===== src/rtl/elastic_pipe_reg.sv =====
// Elastic register chain: DEPTH stages with a valid/ready handshake, bubble collapsing,
// a global hold (stall) and a synchronous flush.
`timescale 1ns/1ps
module elastic_pipe_reg #(
  parameter  int WIDTH = 32,
  parameter  int DEPTH = 2,
  localparam int CNT_W = $clog2(DEPTH + 1)
) (
  input  logic             clk,
  input  logic             rst_n,
  input  logic             in_valid,
  output logic             in_ready,
  input  logic [WIDTH-1:0] in_data,
  output logic             out_valid,
  input  logic             out_ready,
  output logic [WIDTH-1:0] out_data,
  input  logic             hold,
  input  logic             flush,
  output logic [CNT_W-1:0] count
);

  logic [DEPTH-1:0] r_vld;
  logic [WIDTH-1:0] r_dat [DEPTH];
  logic [WIDTH-1:0] w_src [DEPTH];
  logic [DEPTH-1:0] w_mv;
  logic [DEPTH-1:0] w_ld;
  logic             w_act;
  logic             w_rdy0;
  logic [CNT_W-1:0] w_cnt;

  assign w_act = ~hold & ~flush;

  // Ready ripples from the output back to stage 0; a stage is ready when it is
  // empty or hands its word on, so any bubble downstream lets upstream advance.
  always_comb begin
    logic w_acc;
    w_acc = out_ready;
    w_mv  = '0;
    for (int i = DEPTH - 1; i >= 0; i--) begin
      w_mv[i] = r_vld[i] & w_acc;
      w_acc   = ~r_vld[i] | w_acc;
    end
    w_rdy0 = w_acc;
  end

  assign in_ready = w_rdy0 & w_act;

  assign w_src[0] = in_data;
  for (genvar g = 1; g < DEPTH; g++) begin : g_src
    assign w_src[g] = r_dat[g-1];
  end

  always_comb begin
    w_ld    = '0;
    w_ld[0] = in_valid & in_ready;
    for (int i = 1; i < DEPTH; i++) begin
      w_ld[i] = w_mv[i-1] & w_act;
    end
  end

  // Flush clears occupancy only; data words are left stale.
  always_ff @(posedge clk or negedge rst_n) begin
    if (!rst_n) begin
      r_vld <= '0;
      for (int i = 0; i < DEPTH; i++) begin
        r_dat[i] <= '0;
      end
    end else if (flush) begin
      r_vld <= '0;
    end else begin
      for (int i = 0; i < DEPTH; i++) begin
        if (w_ld[i]) begin
          r_vld[i] <= 1'b1;
          r_dat[i] <= w_src[i];
        end else if (w_mv[i] & w_act) begin
          r_vld[i] <= 1'b0;
        end
      end
    end
  end

  always_comb begin
    w_cnt = '0;
    for (int i = 0; i < DEPTH; i++) begin
      w_cnt = w_cnt + CNT_W'(r_vld[i]);
    end
  end

  assign count     = w_cnt;
  assign out_valid = r_vld[DEPTH-1] & w_act;
  assign out_data  = r_dat[DEPTH-1];

endmodule

===== config.mk =====
export PLATFORM = asap7
export DESIGN_NAME = elastic_pipe_reg
export DESIGN_NICKNAME = d
export VERILOG_FILES = /design/src/rtl/elastic_pipe_reg.sv
export SDC_FILE = /design/constraint.sdc
export NUM_CORES = 1
export LEC_CHECK = 0
export ABC_AREA = 1
export BUFFER_PORTS_ARGS = -buffer_cell BUFx2_ASAP7_75t_R
export CAP_MARGIN = 30
export CELL_PAD_IN_SITES_DETAIL_PLACEMENT = 0
export CELL_PAD_IN_SITES_GLOBAL_PLACEMENT = 1
export CORE_MARGIN = 0.5
export CORE_UTILIZATION = 46
export CORNER = TC
export CTS_BUF_LIST = BUFx4_ASAP7_75t_R
export CTS_CLUSTER_SIZE = 24
export DETAILED_ROUTE_END_ITERATION = 7
export GPL_TIMING_DRIVEN = 0
export PLACE_DENSITY_LB_ADDON = 0.1
export SYNTH_ARGS = -nofsm -noshare
export SYNTH_HDL_FRONTEND = slang
export SYNTH_SLANG_ARGS = --single-unit

===== constraint.sdc =====
# times in ps, capacitances in fF
create_clock -name clk -period 290 [get_ports clk]
set_input_delay 0 -clock clk [delete_from_list [all_inputs] [get_ports clk]]
set_output_delay 0 -clock clk [all_outputs]
set_load 10 [all_outputs]

Yosys cells after proc, flatten, opt, wreduce, memory -nomap -nowiden
Cells that the tools add are included.
W data, S select, Z words.
{ "totals": {"reg_bits": 66, "inputBits": 38, "output_inout_bits": 36} }
{ "op_classes": {"add_sub_neg": 1, "muxes": 5, "bitwise_logic": 14, "reduce_logical": 4} }
{ "ops": {"columns": ["cell", "count"], "rows": [
  ["$and A1 B1 Y1", 8],
  ["$reduce_bool A3 Y1", 2],
  ["$mux W1", 4],
  ["$not A1 Y1", 4],
  ["$reduce_and A2 Y1", 2],
  ["$add A1 B1 Y2", 1],
  ["$mux W2", 1],
  ["$or A1 B1 Y1", 2]
]} }

Logic depth before layout (Yosys ltp)
Gate-level depths: netlist of the first run.
{ "logic_depth": {"ltp_word": 7, "depth_mapped": 7} }

Worst setup path before layout of the first run
OpenSTA, ideal clock, no wires.
{ "synth_path": {"path_kind": "register -> register", "start": "register r_vld[0]", "end": "register r_dat (netlist bit out_data[14])", "setup_time_ps": 26.9, "arrival_ps": 208.6, "t_required_ps": 263.1, "slack_ps": 54.5, "stages_incl_launch_ff": 8, "path_buffers": 2, "path_cell_list": "DFFASRHQNx1 -> INVx1 -> NAND2x1 -> NOR2x1 -> BUFx3 -> BUFx4f -> NAND2x1 -> OAI21x1"} }
{ "synth_between": {"elab_chain_len": 3} }
{ "synth_lines": {"columns": ["element", "line", "source"], "rows": [
  ["from (decl)", "22", "logic [DEPTH-1:0] r_vld;"],
  ["from (signal assigned)", "64", "r_vld <= '0;"],
  ["from (signal assigned)", "69", "r_vld <= '0;"],
  ["from (signal, indexed assignment)", "73", "r_vld[i] <= 1'b1;"],
  ["$and A1 B1 Y1", "40", "w_mv[i] = r_vld[i] & w_acc;"],
  ["$and A1 B1 Y1", "57", "w_ld[i] = w_mv[i-1] & w_act;"],
  ["$reduce_and A2 Y1 (no line)", null, null],
  ["to (signal, indexed assignment)", "74", "r_dat[i] <= w_src[i];"],
  ["to (decl)", "23", "logic [WIDTH-1:0] r_dat [DEPTH];"]
]} }
Every way passes these cells.
A chain may end at the register's enable or synchronous reset.

Worst setup path after layout of the first run
{ "layout_path": {"start": "register r_vld[1]", "end": "output in_ready"} }
{ "layout_between": {"elab_chain_len": 4} }
{ "layout_lines": {"columns": ["element", "line", "source"], "rows": [
  ["$not A1 Y1", "41", "w_acc = ~r_vld[i] | w_acc;"],
  ["$or A1 B1 Y1 (2 in series)", "41", null],
  ["$and A1 B1 Y1", "46", "assign in_ready = w_rdy0 & w_act;"],
  ["to (decl)", "12", "output logic in_ready,"]
]} }
Every way passes these cells.

==> run_summary.xml, run 1 <==
<?xml version="1.0" encoding="UTF-8"?>
<metrics>
  <group name="grt">
    <metric name="grt.overflow.total" unit="">0</metric>
    <metric name="grt_pass1_vias" unit="">3662</metric>
    <metric name="maximum_number_of_pins_on_one_net_before_global_route_repair" unit="">67</metric>
    <metric name="grt_first_pass_wirelength" unit="µm">1510</metric>
    <metric name="gr-usage-all-layers" unit="">0.08671</metric>
  </group>
  <group name="clocking">
    <metric name="cts_max_path_buffers" unit="">2</metric>
    <metric name="clock_tree_from_tritoncts" unit="">done</metric>
    <metric name="clock_latency" unit="ps">61</metric>
    <metric name="number_of_clock_buffers_inserted_by_tritoncts" unit="">9</metric>
    <metric name="cts.root.buffer_cell" unit="">BUFx4_ASAP7_75t_R</metric>
    <metric name="cts-resized-gates" unit="">0</metric>
    <metric name="h-tree-depth" unit="">3</metric>
    <metric name="clock_sink_count" unit="">66</metric>
    <metric name="cts.clk_slew.worst_paths" unit="ps">22</metric>
  </group>
  <group name="critical_path">
    <metric name="critical_path.top_delay_family" unit="">buffers and inverters</metric>
    <metric name="ff2ff_path_depth" unit="">6</metric>
    <metric name="rr_endpoint" unit="">r_dat[54]</metric>
    <metric name="crit_fanout" unit="">10</metric>
    <metric name="ff2ff_setup_slack" unit="ps">20</metric>
    <metric name="worst_ep_arrival_time" unit="ps">275</metric>
    <metric name="crit_path_end" unit="">in_ready</metric>
    <metric name="crit_path_cell_trace" unit="">BUFx6f, NOR2x2, INVx1, OAI21x1, BUFx6f, INVx1, BUFx2</metric>
    <metric name="critical_path_rt" unit="ps">290</metric>
    <metric name="setup.worst_path.start" unit="">r_vld[1]</metric>
    <metric name="r2r-start" unit="">r_vld[0]</metric>
    <metric name="crit_type" unit="">flip-flop to output pin</metric>
    <metric name="critical_path.slowest_cell" unit="">DFFASRHQNx1_ASAP7_75t_R</metric>
    <metric name="cp.buffers_inverters" unit="">5</metric>
    <metric name="setup.worst_path.end_class" unit="">output pin</metric>
    <metric name="timing.critical_path.from_type" unit="">flip-flop</metric>
    <metric name="timing.critical_path.slowest_cell_delay" unit="ps">62</metric>
    <metric name="worst-path-stages" unit="">7</metric>
  </group>
  <group name="floorplan">
    <metric name="die_width" unit="µm">11.41</metric>
    <metric name="start_util" unit="">0.4689</metric>
    <metric name="core_rows" unit="">38</metric>
    <metric name="ioPinCount" unit="">74</metric>
    <metric name="fp.dieArea" unit="µm²">130.3</metric>
    <metric name="floorplan.die.height" unit="µm">11.41</metric>
    <metric name="core_area" unit="µm²">106.4</metric>
  </group>
  <group name="yosys">
    <metric name="ys_seq_area_frac" unit="">0.5016</metric>
    <metric name="postSynthCellCount" unit="">362</metric>
    <metric name="synth_area_leader_cell" unit="">DFFASRHQNx1_ASAP7_75t_R</metric>
    <metric name="largest_family_of_logic_cells_by_synthesized_area" unit="">simple AND/OR/NAND/NOR gates</metric>
    <metric name="ys_top_cells_by_area" unit="">DFFASRHQNx1_ASAP7_75t_R (50%), NAND2x1_ASAP7_75t_R (18%), OAI21x1_ASAP7_75t_R (15%)</metric>
    <metric name="synthXorXnorAreaFrac" unit="">0.003215</metric>
    <metric name="yosysTopAreaCellShare" unit="">0.5016</metric>
    <metric name="synth_area_per_cell" unit="µm²">0.1378</metric>
    <metric name="synth_warnings" unit="">1</metric>
    <metric name="synthesis.area" unit="µm²">49.88</metric>
    <metric name="synth_cell_type_count" unit="">15</metric>
    <metric name="share_of_the_synthesized_area_in_compound_gates_ao_oa_aoi_oai" unit="">0.1593</metric>
    <metric name="postSynthRegisterBits" unit="">66</metric>
    <metric name="post_synth_and_or_nand_nor_area_fraction" unit="">0.1888</metric>
    <metric name="synth_fa_ha_area_frac" unit="">0</metric>
  </group>
  <group name="place">
    <metric name="gpl.final_weighted_congestion" unit="">0.5086</metric>
    <metric name="dp.cells" unit="">576</metric>
    <metric name="detailed_place_hpwl" unit="µm">576.4</metric>
    <metric name="io_buffer_count" unit="">73</metric>
  </group>
  <group name="drt">
    <metric name="post-route-drc-count" unit="">0</metric>
    <metric name="routed_via_density" unit="">5.136</metric>
    <metric name="dr_total_vias" unit="">3621</metric>
    <metric name="final_antenna_violating_net_count" unit="">0</metric>
    <metric name="route.final.wire_length" unit="µm">860</metric>
    <metric name="dr.pass1.iters" unit="">3</metric>
    <metric name="iteration_0_drc_count_of_the_detailed_router" unit="">36</metric>
    <metric name="detail_route.wl_per_cell" unit="µm">1.220</metric>
  </group>
  <group name="timing">
    <metric name="worst_pin_slew" unit="ps">111.3</metric>
    <metric name="totalNegativeSetupSlack" unit="ps">0</metric>
    <metric name="maxSlewViolCount" unit="">0</metric>
    <metric name="fmax" unit="GHz">3.641</metric>
    <metric name="finalSetupViolations" unit="">0</metric>
    <metric name="finalWorstPathRequiredPeriod" unit="ps">274.7</metric>
    <metric name="fin_skew" unit="ps">3.763</metric>
    <metric name="min_period_over_period" unit="">0.9471</metric>
    <metric name="finalHoldViolations" unit="">2</metric>
    <metric name="rsz0062_at_grt" unit="">no</metric>
    <metric name="final.hold.worst_slack" unit="ps">-0.4970</metric>
    <metric name="max_slew_margin" unit="">0.6521</metric>
  </group>
  <group name="cells_and_area">
    <metric name="layout.cells.most_common" unit="">BUFx2_ASAP7_75t_R</metric>
    <metric name="final_standard_cell_count_with_taps_included_and_fillers_excluded" unit="">705</metric>
    <metric name="final_layout_size_suffix_gt1_frac" unit="">0.4038</metric>
    <metric name="n_antenna_cell" unit="">0</metric>
    <metric name="layout-area-overhead-vs-synth" unit="%">40.98</metric>
    <metric name="final.fill_count" unit="">612</metric>
    <metric name="design.final.nets" unit="">662</metric>
    <metric name="most_used_cells_in_the_layout_excluding_fill_and_tap_cells" unit="">BUFx2_ASAP7_75t_R (219), NAND2x1_ASAP7_75t_R (100), INVx1_ASAP7_75t_R (70)</metric>
  </group>
  <group name="worst_hold_path">
    <metric name="min-delay-path-class" unit="">input port to flip-flop</metric>
  </group>
  <group name="flow_run">
    <metric name="max-cap-violations" unit="">0</metric>
  </group>
  <group name="pwr">
    <metric name="power.net_switching" unit="µW">423.7</metric>
    <metric name="pwr_density_cell" unit="nW/µm²">13530</metric>
    <metric name="combPwrFrac" unit="">0.458</metric>
    <metric name="clock_power_share" unit="">0.170</metric>
    <metric name="power_frac_seq" unit="">0.372</metric>
    <metric name="peakVddDrop" unit="µV">5667</metric>
    <metric name="p_int" unit="µW">527.6</metric>
    <metric name="switching_share_of_power" unit="">0.4453</metric>
    <metric name="leakage" unit="nW">49.60</metric>
  </group>
  <group name="run_status">
    <metric name="run_status" unit="">finished with violations</metric>
    <metric name="violations" unit="">hold timing</metric>
  </group>
</metrics>
[registers in the layout (all words and copies together), names as in the netlist]
| register | count |
|---|---|
| out_data | 32 |
| r_vld | 2 |
| r_dat | 32 |
[worst min path at each step]
stage,start,end,slack [ps],depth (start not counted)
after global routing,in_valid,r_dat[38],1,5
after CTS,flush,r_vld[1],0.02,5
after global placement,in_data[13],r_dat[45],24,3
final,in_valid,r_dat[37],-0.5,5
after detailed placement,in_data[13],r_dat[45],25,3
after floorplan,rst_n,out_data[0],-21,0
[metrics by stage]
step | instance area [µm²] | hold slack (ps) | power (mW) | utilization | setup WS [ps]
2_1_floorplan | 52.72 | -21.16 | 0.6936 | - | 54.50
3_3_place_gp | 60.26 | 24.01 | 0.7704 | 0.5665 | 37.54
3_5_place_dp | 60.26 | 24.62 | 0.7740 | 0.5665 | 34.76
4_1_cts | 69.37 | 0.01552 | 0.9534 | 0.6521 | 12.49
5_1_grt | 70.32 | 1.396 | 0.9845 | 0.6610 | 4.168
6_report | 70.32 | -0.4970 | 0.9514 | 0.6610 | 15.35
[tightest hold or removal path, delay by kind of cell]
kind	cells	cell delay, ps
simple gates	1	8
compound gates	1	19
buf+inv	3	50
[layout make-up]
cell class / instances / area [µm²] / share of cell area
plain buffers: 49 / 4.228 / 0.06013
clock buffers: 9 / 0.9185 / 0.01306
clock inverters: 7 / 0.4520 / 0.006428
inverters: 70 / 3.062 / 0.04354
multi-input cells: 176 / 17.53 / 0.2492
flip-flops and latches: 66 / 25.02 / 0.3558
well taps: 76 / 2.216 / 0.03152
tie cells: 66 / 2.887 / 0.04105
repair buffers: 186 / 14.01 / 0.1993
[per-layer routing]
layer,up-vias,GRT usage,wire length [µm],share of wire
M5,0,0.03111,29,0.034
M4,49,0.02077,50,0.058
M7,-,0,0,0
M2,1931,0.1952,334,0.39
M3,145,0.1783,446,0.52
M1,1496,-,-,-
M6,0,0,0,0
[repair_timing]
item / in CTS / in global routing
hold buffers: 105 / 5
setup buffers: 1 / 0
setup endpoints to repair: 1 / 0
endpoints found under the hold margin: 34 / 40
[power by group through the flow]
stage          logic (mW)  clock network, mW  registers [mW]
2_1_floorplan       0.337                  0           0.356
3_3_place_gp        0.409                  0           0.361
3_5_place_dp        0.412                  0           0.362
4_1_cts             0.434              0.164           0.355
5_1_grt             0.453              0.173           0.358
6_report            0.436              0.161           0.354
[cell families (layout without fill, tap and decap cells)]
kind of cell,count (synthesis),after routing
buf+inv,119,321
simple gates,107,107
compound gates,68,68
xor+xnor,1,1
other cells,1,66
flops,66,66
[synth_stat cells]
master / instances
AO21x1_ASAP7_75t_R: 1
BUFx2_ASAP7_75t_R: 36
AOI211x1_ASAP7_75t_R: 1
BUFx3_ASAP7_75t_R: 4
BUFx4f_ASAP7_75t_R: 2
TIEHIx1_ASAP7_75t_R: 1
INVx1_ASAP7_75t_R: 70
AO21x2_ASAP7_75t_R: 1
NAND2x1_ASAP7_75t_R: 100
XOR2x2_ASAP7_75t_R: 1
BUFx6f_ASAP7_75t_R: 7
OAI21x1_ASAP7_75t_R: 65
NOR2x2_ASAP7_75t_R: 1
NOR2x1_ASAP7_75t_R: 6
DFFASRHQNx1_ASAP7_75t_R: 66
Note: power is estimated with default switching activity, not from simulation.
==> run 2, diff against run 1 <==
--- a/config.mk
+++ b/config.mk
@@ -18,6 +18,7 @@
 export DETAILED_ROUTE_END_ITERATION = 7
 export GPL_TIMING_DRIVEN = 0
 export PLACE_DENSITY_LB_ADDON = 0.1
+export SLEW_MARGIN = 20
 export SYNTH_ARGS = -nofsm -noshare
 export SYNTH_HDL_FRONTEND = slang
 export SYNTH_SLANG_ARGS = --single-unit
==> constraint.sdc (replaced) <==
# times in ps, capacitances in fF
create_clock -name clk -period 285 [get_ports clk]
set_input_delay 0 -clock clk [delete_from_list [all_inputs] [get_ports clk]]
set_output_delay 0 -clock clk [all_outputs]
set_load 10 [all_outputs]
==> run_summary.xml, run 2 (synthesized netlist as in run 1, its figures left out) <==
<?xml version="1.0" encoding="UTF-8"?>
<metrics>
  <group name="run_status">
    <metric name="run_status" unit="">finished with violations</metric>
    <metric name="violations" unit="">hold timing</metric>
  </group>
  <group name="cells_and_area">
    <metric name="most_used_cells_in_the_layout_excluding_fill_and_tap_cells" unit="">BUFx2_ASAP7_75t_R (215), NAND2x1_ASAP7_75t_R (100), INVx1_ASAP7_75t_R (70)</metric>
    <metric name="layout-area-overhead-vs-synth" unit="%">39.93</metric>
    <metric name="final_layout_size_suffix_gt1_frac" unit="">0.4010</metric>
    <metric name="layout.cells.most_common" unit="">BUFx2_ASAP7_75t_R</metric>
    <metric name="design.final.nets" unit="">659</metric>
    <metric name="n_antenna_cell" unit="">0</metric>
  </group>
  <group name="critical_path">
    <metric name="worst_ep_arrival_time" unit="ps">270</metric>
    <metric name="r2r-start" unit="">r_vld[0]</metric>
    <metric name="rr_endpoint" unit="">r_dat[49]</metric>
    <metric name="ff2ff_path_depth" unit="">6</metric>
    <metric name="crit_type" unit="">flip-flop to output pin</metric>
    <metric name="ff2ff_setup_slack" unit="ps">16</metric>
    <metric name="setup.worst_path.end_class" unit="">output pin</metric>
    <metric name="critical_path_rt" unit="ps">285</metric>
    <metric name="timing.critical_path.from_type" unit="">flip-flop</metric>
    <metric name="crit_fanout" unit="">10</metric>
  </group>
  <group name="drt">
    <metric name="iteration_0_drc_count_of_the_detailed_router" unit="">75</metric>
    <metric name="routed_via_density" unit="">5.130</metric>
    <metric name="dr_wl_m3" unit="µm">445</metric>
    <metric name="route.m4.wl" unit="µm">55</metric>
    <metric name="route.final.wire_length" unit="µm">864</metric>
    <metric name="dr.pass1.iters" unit="">3</metric>
    <metric name="detail_route.wl_per_cell" unit="µm">1.231</metric>
    <metric name="dr_total_vias" unit="">3601</metric>
    <metric name="post-route-drc-count" unit="">0</metric>
    <metric name="route.layer.m2.wl" unit="µm">334</metric>
    <metric name="final_antenna_violating_net_count" unit="">0</metric>
  </group>
  <group name="place">
    <metric name="gpl.final_weighted_congestion" unit="">0.5086</metric>
    <metric name="detailed_place_hpwl" unit="µm">576.8</metric>
    <metric name="io_buffer_count" unit="">73</metric>
    <metric name="preCtsSetupSlack" unit="ps">30.55</metric>
  </group>
  <group name="timing">
    <metric name="fmax" unit="GHz">3.699</metric>
    <metric name="finalSetupViolations" unit="">0</metric>
    <metric name="totalNegativeSetupSlack" unit="ps">0</metric>
    <metric name="worst_pin_slew" unit="ps">164.3</metric>
    <metric name="min_period_over_period" unit="">0.9487</metric>
    <metric name="maxSlewViolCount" unit="">0</metric>
    <metric name="layout_setup_ws" unit="ps">14.63</metric>
    <metric name="max_slew_margin" unit="">0.4864</metric>
    <metric name="finalHoldViolations" unit="">7</metric>
    <metric name="fin_skew" unit="ps">4.104</metric>
    <metric name="rsz0062_at_grt" unit="">no</metric>
    <metric name="final.hold.worst_slack" unit="ps">-0.9887</metric>
    <metric name="finalWorstPathRequiredPeriod" unit="ps">270.4</metric>
  </group>
  <group name="clocking">
    <metric name="number_of_clock_buffers_inserted_by_tritoncts" unit="">9</metric>
    <metric name="cts.root.buffer_cell" unit="">BUFx4_ASAP7_75t_R</metric>
    <metric name="cts.clk_slew.worst_paths" unit="ps">22</metric>
    <metric name="clock_tree_from_tritoncts" unit="">done</metric>
    <metric name="cts_max_path_buffers" unit="">2</metric>
    <metric name="h-tree-depth" unit="">3</metric>
    <metric name="clock_latency" unit="ps">62</metric>
    <metric name="clock_sink_count" unit="">66</metric>
  </group>
  <group name="pwr">
    <metric name="leakage" unit="nW">48.86</metric>
    <metric name="power_total" unit="µW">966.4</metric>
    <metric name="peakVddDrop" unit="µV">6246</metric>
    <metric name="pwr_density_cell" unit="nW/µm²">13850</metric>
  </group>
  <group name="worst_hold_path">
    <metric name="min-delay-path-class" unit="">input port to asynchronous set/reset pin</metric>
  </group>
  <group name="flow_run">
    <metric name="max-cap-violations" unit="">0</metric>
  </group>
  <group name="grt">
    <metric name="grt_first_pass_wirelength" unit="µm">1516</metric>
    <metric name="gr-usage-all-layers" unit="">0.08724</metric>
    <metric name="grt_pass1_vias" unit="">3658</metric>
    <metric name="grt.overflow.total" unit="">0</metric>
    <metric name="maximum_number_of_pins_on_one_net_before_global_route_repair" unit="">67</metric>
  </group>
  <group name="floorplan">
    <metric name="floorplan.die.height" unit="µm">11.41</metric>
    <metric name="die_width" unit="µm">11.41</metric>
    <metric name="core_rows" unit="">38</metric>
    <metric name="ioPinCount" unit="">74</metric>
    <metric name="start_util" unit="">0.4689</metric>
    <metric name="fp.dieArea" unit="µm²">130.3</metric>
    <metric name="core_area" unit="µm²">106.4</metric>
  </group>
</metrics>
run 2: changes by cell type in the layout (fill, tap and decap cells not counted), sizes merged:
cell  before  now
BUF      244  241
run 2: layer usage:
metal,vias to the layer above,part of all wire,track usage
M1,1490,-,-
M3,148,0.52,0.1818
M7,-,0,0
M6,0,0,0
M2,1916,0.39,0.1931
M5,0,0.032,0.02582
M4,47,0.064,0.02649
run 2: what timing repair did:
item | CTS | global route
endpoints found under the setup margin | 1 | 1
hold buffers | 109 | 0
hold endpoints to repair | 100 | 0
pin swaps | 1 | 0
setup buffers | 1 | 0
cloned | 0 | 0
run 2: worst max-delay path by stage:
stage	start	end	slack, ps	depth (start not counted)
floorplan	r_vld[0]	out_data[14]	49	7
global placement	r_vld[0]	out_data[28]	33	7
detailed placement	r_vld[0]	out_data[28]	31	7
CTS	r_vld[1]	in_ready	8	7
global route	r_vld[0]	r_dat[54]	4	6
finish	r_vld[1]	in_ready	15	7
run 2: power by group:
part | internal (mW) | switching (mW) | leakage (nW) | total, mW
Sequential | 0.319 | 0.0413 | 11.1 | 0.361
Combinational | 0.152 | 0.289 | 36.3 | 0.441
Clock | 0.0641 | 0.101 | 1.51 | 0.165
Total | 0.535 | 0.431 | 48.9 | 0.966
run 2: final cells by class:
| class | instances | area (µm²) |
|---|---|---|
| buffer | 49 | 4.228 |
| inverter | 70 | 3.062 |
| tie | 66 | 2.887 |
| multi-input combinational | 176 | 17.53 |
| clock inverter | 7 | 0.4520 |
| sequential | 66 | 25.02 |
| timing repair buffer | 183 | 13.49 |
| tap | 76 | 2.216 |
| clock buffer | 9 | 0.9185 |
| fill | 645 | 36.58 |
run 2: through the flow:
stage                     area (µm²)  hold slack [ps]  utilization  cells
final                          69.79          -0.9887       0.6561    702
after global routing           69.79            1.265       0.6561    702
after floorplan                52.72           -21.16            -    427
after global placement         60.26            24.01       0.5665    576
after detailed placement       60.27            24.62       0.5666    576
after CTS                      69.78           0.2016       0.6560    702
run 2: critical path, stage by stage (launching register included):
cell and delay (ps):
DFFASRHQNx1_ASAP7_75t_R 62, BUFx6f_ASAP7_75t_R 26, NOR2x2_ASAP7_75t_R 14, INVx1_ASAP7_75t_R 15, OAI21x1_ASAP7_75t_R 20, BUFx6f_ASAP7_75t_R 28, INVx1_ASAP7_75t_R 11, BUFx3_ASAP7_75t_R 29
==> run 3, diff against run 2 <==
--- a/config.mk
+++ b/config.mk
@@ -11,12 +11,13 @@
 export CELL_PAD_IN_SITES_DETAIL_PLACEMENT = 0
 export CELL_PAD_IN_SITES_GLOBAL_PLACEMENT = 1
 export CORE_MARGIN = 0.5
-export CORE_UTILIZATION = 46
+export CORE_UTILIZATION = 40
 export CORNER = TC
 export CTS_BUF_LIST = BUFx4_ASAP7_75t_R
 export CTS_CLUSTER_SIZE = 24
 export DETAILED_ROUTE_END_ITERATION = 7
 export GPL_TIMING_DRIVEN = 0
+export HOLD_SLACK_MARGIN = 5.0
 export PLACE_DENSITY_LB_ADDON = 0.1
 export SLEW_MARGIN = 20
 export SYNTH_ARGS = -nofsm -noshare
==> run_summary.xml, run 3 (synthesized netlist as in run 1, its figures left out) <==
<?xml version="1.0" encoding="UTF-8"?>
<metrics>
  <group name="pwr">
    <metric name="p_int" unit="µW">558.6</metric>
    <metric name="power_total" unit="µW">985.3</metric>
    <metric name="leakage" unit="nW">50.22</metric>
    <metric name="combPwrFrac" unit="">0.452</metric>
    <metric name="power.net_switching" unit="µW">426.6</metric>
    <metric name="clock_power_share" unit="">0.182</metric>
    <metric name="peakVddDrop" unit="µV">8008</metric>
    <metric name="switching_share_of_power" unit="">0.4330</metric>
    <metric name="power_frac_seq" unit="">0.366</metric>
    <metric name="pwr_density_cell" unit="nW/µm²">13820</metric>
  </group>
  <group name="cells_and_area">
    <metric name="layout-area-overhead-vs-synth" unit="%">42.91</metric>
    <metric name="final_core_util" unit="">0.5789</metric>
    <metric name="most_used_cells_in_the_layout_excluding_fill_and_tap_cells" unit="">BUFx2_ASAP7_75t_R (231), NAND2x1_ASAP7_75t_R (100), INVx1_ASAP7_75t_R (70)</metric>
    <metric name="final.fill_count" unit="">755</metric>
    <metric name="final_layout_size_suffix_gt1_frac" unit="">0.4159</metric>
    <metric name="layout.cells.most_common" unit="">BUFx2_ASAP7_75t_R</metric>
    <metric name="n_antenna_cell" unit="">0</metric>
    <metric name="design.final.nets" unit="">675</metric>
  </group>
  <group name="drt">
    <metric name="detail_route.wl_per_cell" unit="µm">1.254</metric>
    <metric name="iteration_0_drc_count_of_the_detailed_router" unit="">22</metric>
    <metric name="dr.pass1.iters" unit="">2</metric>
    <metric name="route.final.wire_length" unit="µm">908</metric>
    <metric name="final_antenna_violating_net_count" unit="">0</metric>
    <metric name="post-route-drc-count" unit="">0</metric>
    <metric name="dr_total_vias" unit="">3676</metric>
    <metric name="routed_via_density" unit="">5.077</metric>
  </group>
  <group name="grt">
    <metric name="gr-usage-all-layers" unit="">0.08163</metric>
    <metric name="maximum_number_of_pins_on_one_net_before_global_route_repair" unit="">67</metric>
    <metric name="grt_pass1_vias" unit="">3644</metric>
    <metric name="grt_first_pass_wirelength" unit="µm">1560</metric>
    <metric name="grt.overflow.total" unit="">0</metric>
  </group>
  <group name="critical_path">
    <metric name="ff2ff_setup_slack" unit="ps">13</metric>
    <metric name="crit_path_end" unit="">r_dat[51]</metric>
    <metric name="critical_path_rt" unit="ps">341</metric>
    <metric name="setup.worst_path.start" unit="">r_vld[0]</metric>
    <metric name="rr_endpoint" unit="">r_dat[51]</metric>
    <metric name="crit_type" unit="">flip-flop to flip-flop</metric>
    <metric name="worst_ep_arrival_time" unit="ps">328</metric>
    <metric name="ff2ff_path_depth" unit="">6</metric>
    <metric name="setup.worst_path.end_class" unit="">flip-flop</metric>
    <metric name="timing.critical_path.from_type" unit="">flip-flop</metric>
    <metric name="crit_fanout" unit="">10</metric>
    <metric name="r2r-start" unit="">r_vld[0]</metric>
  </group>
  <group name="place">
    <metric name="gpl.final_weighted_congestion" unit="">0.5117</metric>
    <metric name="io_buffer_count" unit="">73</metric>
    <metric name="detailed_place_hpwl" unit="µm">584.7</metric>
    <metric name="preCtsSetupSlack" unit="ps">27.93</metric>
  </group>
  <group name="clocking">
    <metric name="cts.root.buffer_cell" unit="">BUFx4_ASAP7_75t_R</metric>
    <metric name="cts.clk_slew.worst_paths" unit="ps">22</metric>
    <metric name="clock_sink_count" unit="">66</metric>
    <metric name="number_of_clock_buffers_inserted_by_tritoncts" unit="">9</metric>
    <metric name="h-tree-depth" unit="">3</metric>
    <metric name="clock_latency" unit="ps">61</metric>
    <metric name="cts_max_path_buffers" unit="">2</metric>
    <metric name="clock_tree_from_tritoncts" unit="">done</metric>
  </group>
  <group name="timing">
    <metric name="rsz0062_at_grt" unit="">no</metric>
    <metric name="max_slew_margin" unit="">0.6336</metric>
    <metric name="finalSetupViolations" unit="">0</metric>
    <metric name="maxSlewViolCount" unit="">0</metric>
    <metric name="fmax" unit="GHz">3.674</metric>
    <metric name="totalNegativeSetupSlack" unit="ps">0</metric>
    <metric name="fin_skew" unit="ps">3.676</metric>
    <metric name="min_period_over_period" unit="">0.9551</metric>
    <metric name="layout_setup_ws" unit="ps">12.80</metric>
    <metric name="worst_pin_slew" unit="ps">117.3</metric>
    <metric name="finalHoldViolations" unit="">0</metric>
    <metric name="finalWorstPathRequiredPeriod" unit="ps">272.2</metric>
  </group>
  <group name="flow_run">
    <metric name="max-cap-violations" unit="">0</metric>
  </group>
  <group name="worst_hold_path">
    <metric name="min-delay-path-class" unit="">input port to asynchronous set/reset pin</metric>
  </group>
  <group name="run_status">
    <metric name="run_status" unit="">complete, no violations</metric>
  </group>
  <group name="floorplan">
    <metric name="core_rows" unit="">41</metric>
    <metric name="fp.dieArea" unit="µm²">148.0</metric>
    <metric name="ioPinCount" unit="">74</metric>
    <metric name="start_util" unit="">0.4050</metric>
    <metric name="floorplan.die.height" unit="µm">12.17</metric>
    <metric name="core_area" unit="µm²">123.1</metric>
    <metric name="die_width" unit="µm">12.17</metric>
  </group>
</metrics>
-- run 3: cell type report --
cell class | count | area (µm²) | area share
Inverter | 70 | 3.062 | 0.04295
Clock buffer | 13 | 1.327 | 0.01861
Sequential cell | 66 | 25.02 | 0.3510
Buffer | 49 | 4.228 | 0.05932
Tap cell | 82 | 2.391 | 0.03354
Multi-Input combinational cell | 176 | 17.53 | 0.2459
Clock inverter | 3 | 0.1895 | 0.002659
Timing Repair Buffer | 199 | 14.65 | 0.2056
Tie cell | 66 | 2.887 | 0.04050
-- run 3: per-stage QoR --
stage / area, µm² / instances / hold WS, ps
2_1_floorplan: 52.72 / 427 / -21.16
3_3_place_gp: 60.43 / 582 / 24.14
3_5_place_dp: 60.45 / 582 / 24.50
4_1_cts: 70.98 / 720 / 4.480
5_1_grt: 71.28 / 724 / 5.179
6_report: 71.28 / 724 / 1.761
-- run 3: metal layers --
metal / GRT usage / wire length (µm) / up-vias
M1: - / - / 1522
M2: 0.1817 / 367 / 1982
M3: 0.1708 / 473 / 124
M4: 0.02315 / 41 / 48
M5: 0.02498 / 26 / 0
M6: 0 / 0 / 0
M7: 0 / 0 / -
-- run 3: worst min-delay path by stage --
stage,from,endpoint,slack (ps),cells past startpoint
finish,rst_n,r_dat[53],2,5
global route,in_data[1],r_dat[33],5,6
CTS,in_data[0],r_dat[32],4,6
detailed placement,in_data[2],r_dat[34],25,3
global placement,in_data[27],r_dat[59],24,3
floorplan,rst_n,out_data[0],-21,0
-- run 3: critical path, cell delays in order (launching register included) --
cell and delay (ps):
DFFASRHQNx1_ASAP7_75t_R 83, INVx1_ASAP7_75t_R 27, AOI211x1_ASAP7_75t_R 64, BUFx6f_ASAP7_75t_R 46
NAND2x1_ASAP7_75t_R 15, BUFx2_ASAP7_75t_R 20, NAND2x1_ASAP7_75t_R 8
-- run 3: power groups by stage --
stage | Sequential (mW) | Clock, mW | Combinational, mW
6_report | 0.361 | 0.180 | 0.445
5_1_grt | 0.366 | 0.191 | 0.463
4_1_cts | 0.361 | 0.183 | 0.446
3_5_place_dp | 0.368 | 0 | 0.419
3_3_place_gp | 0.367 | 0 | 0.418
2_1_floorplan | 0.363 | 0 | 0.343
-- run 3: timing repair --
action,CTS,global route
pin swaps,1,0
endpoints found under the hold margin,100,4
hold buffers,121,4
setup endpoints to repair,1,1
setup buffers,1,0
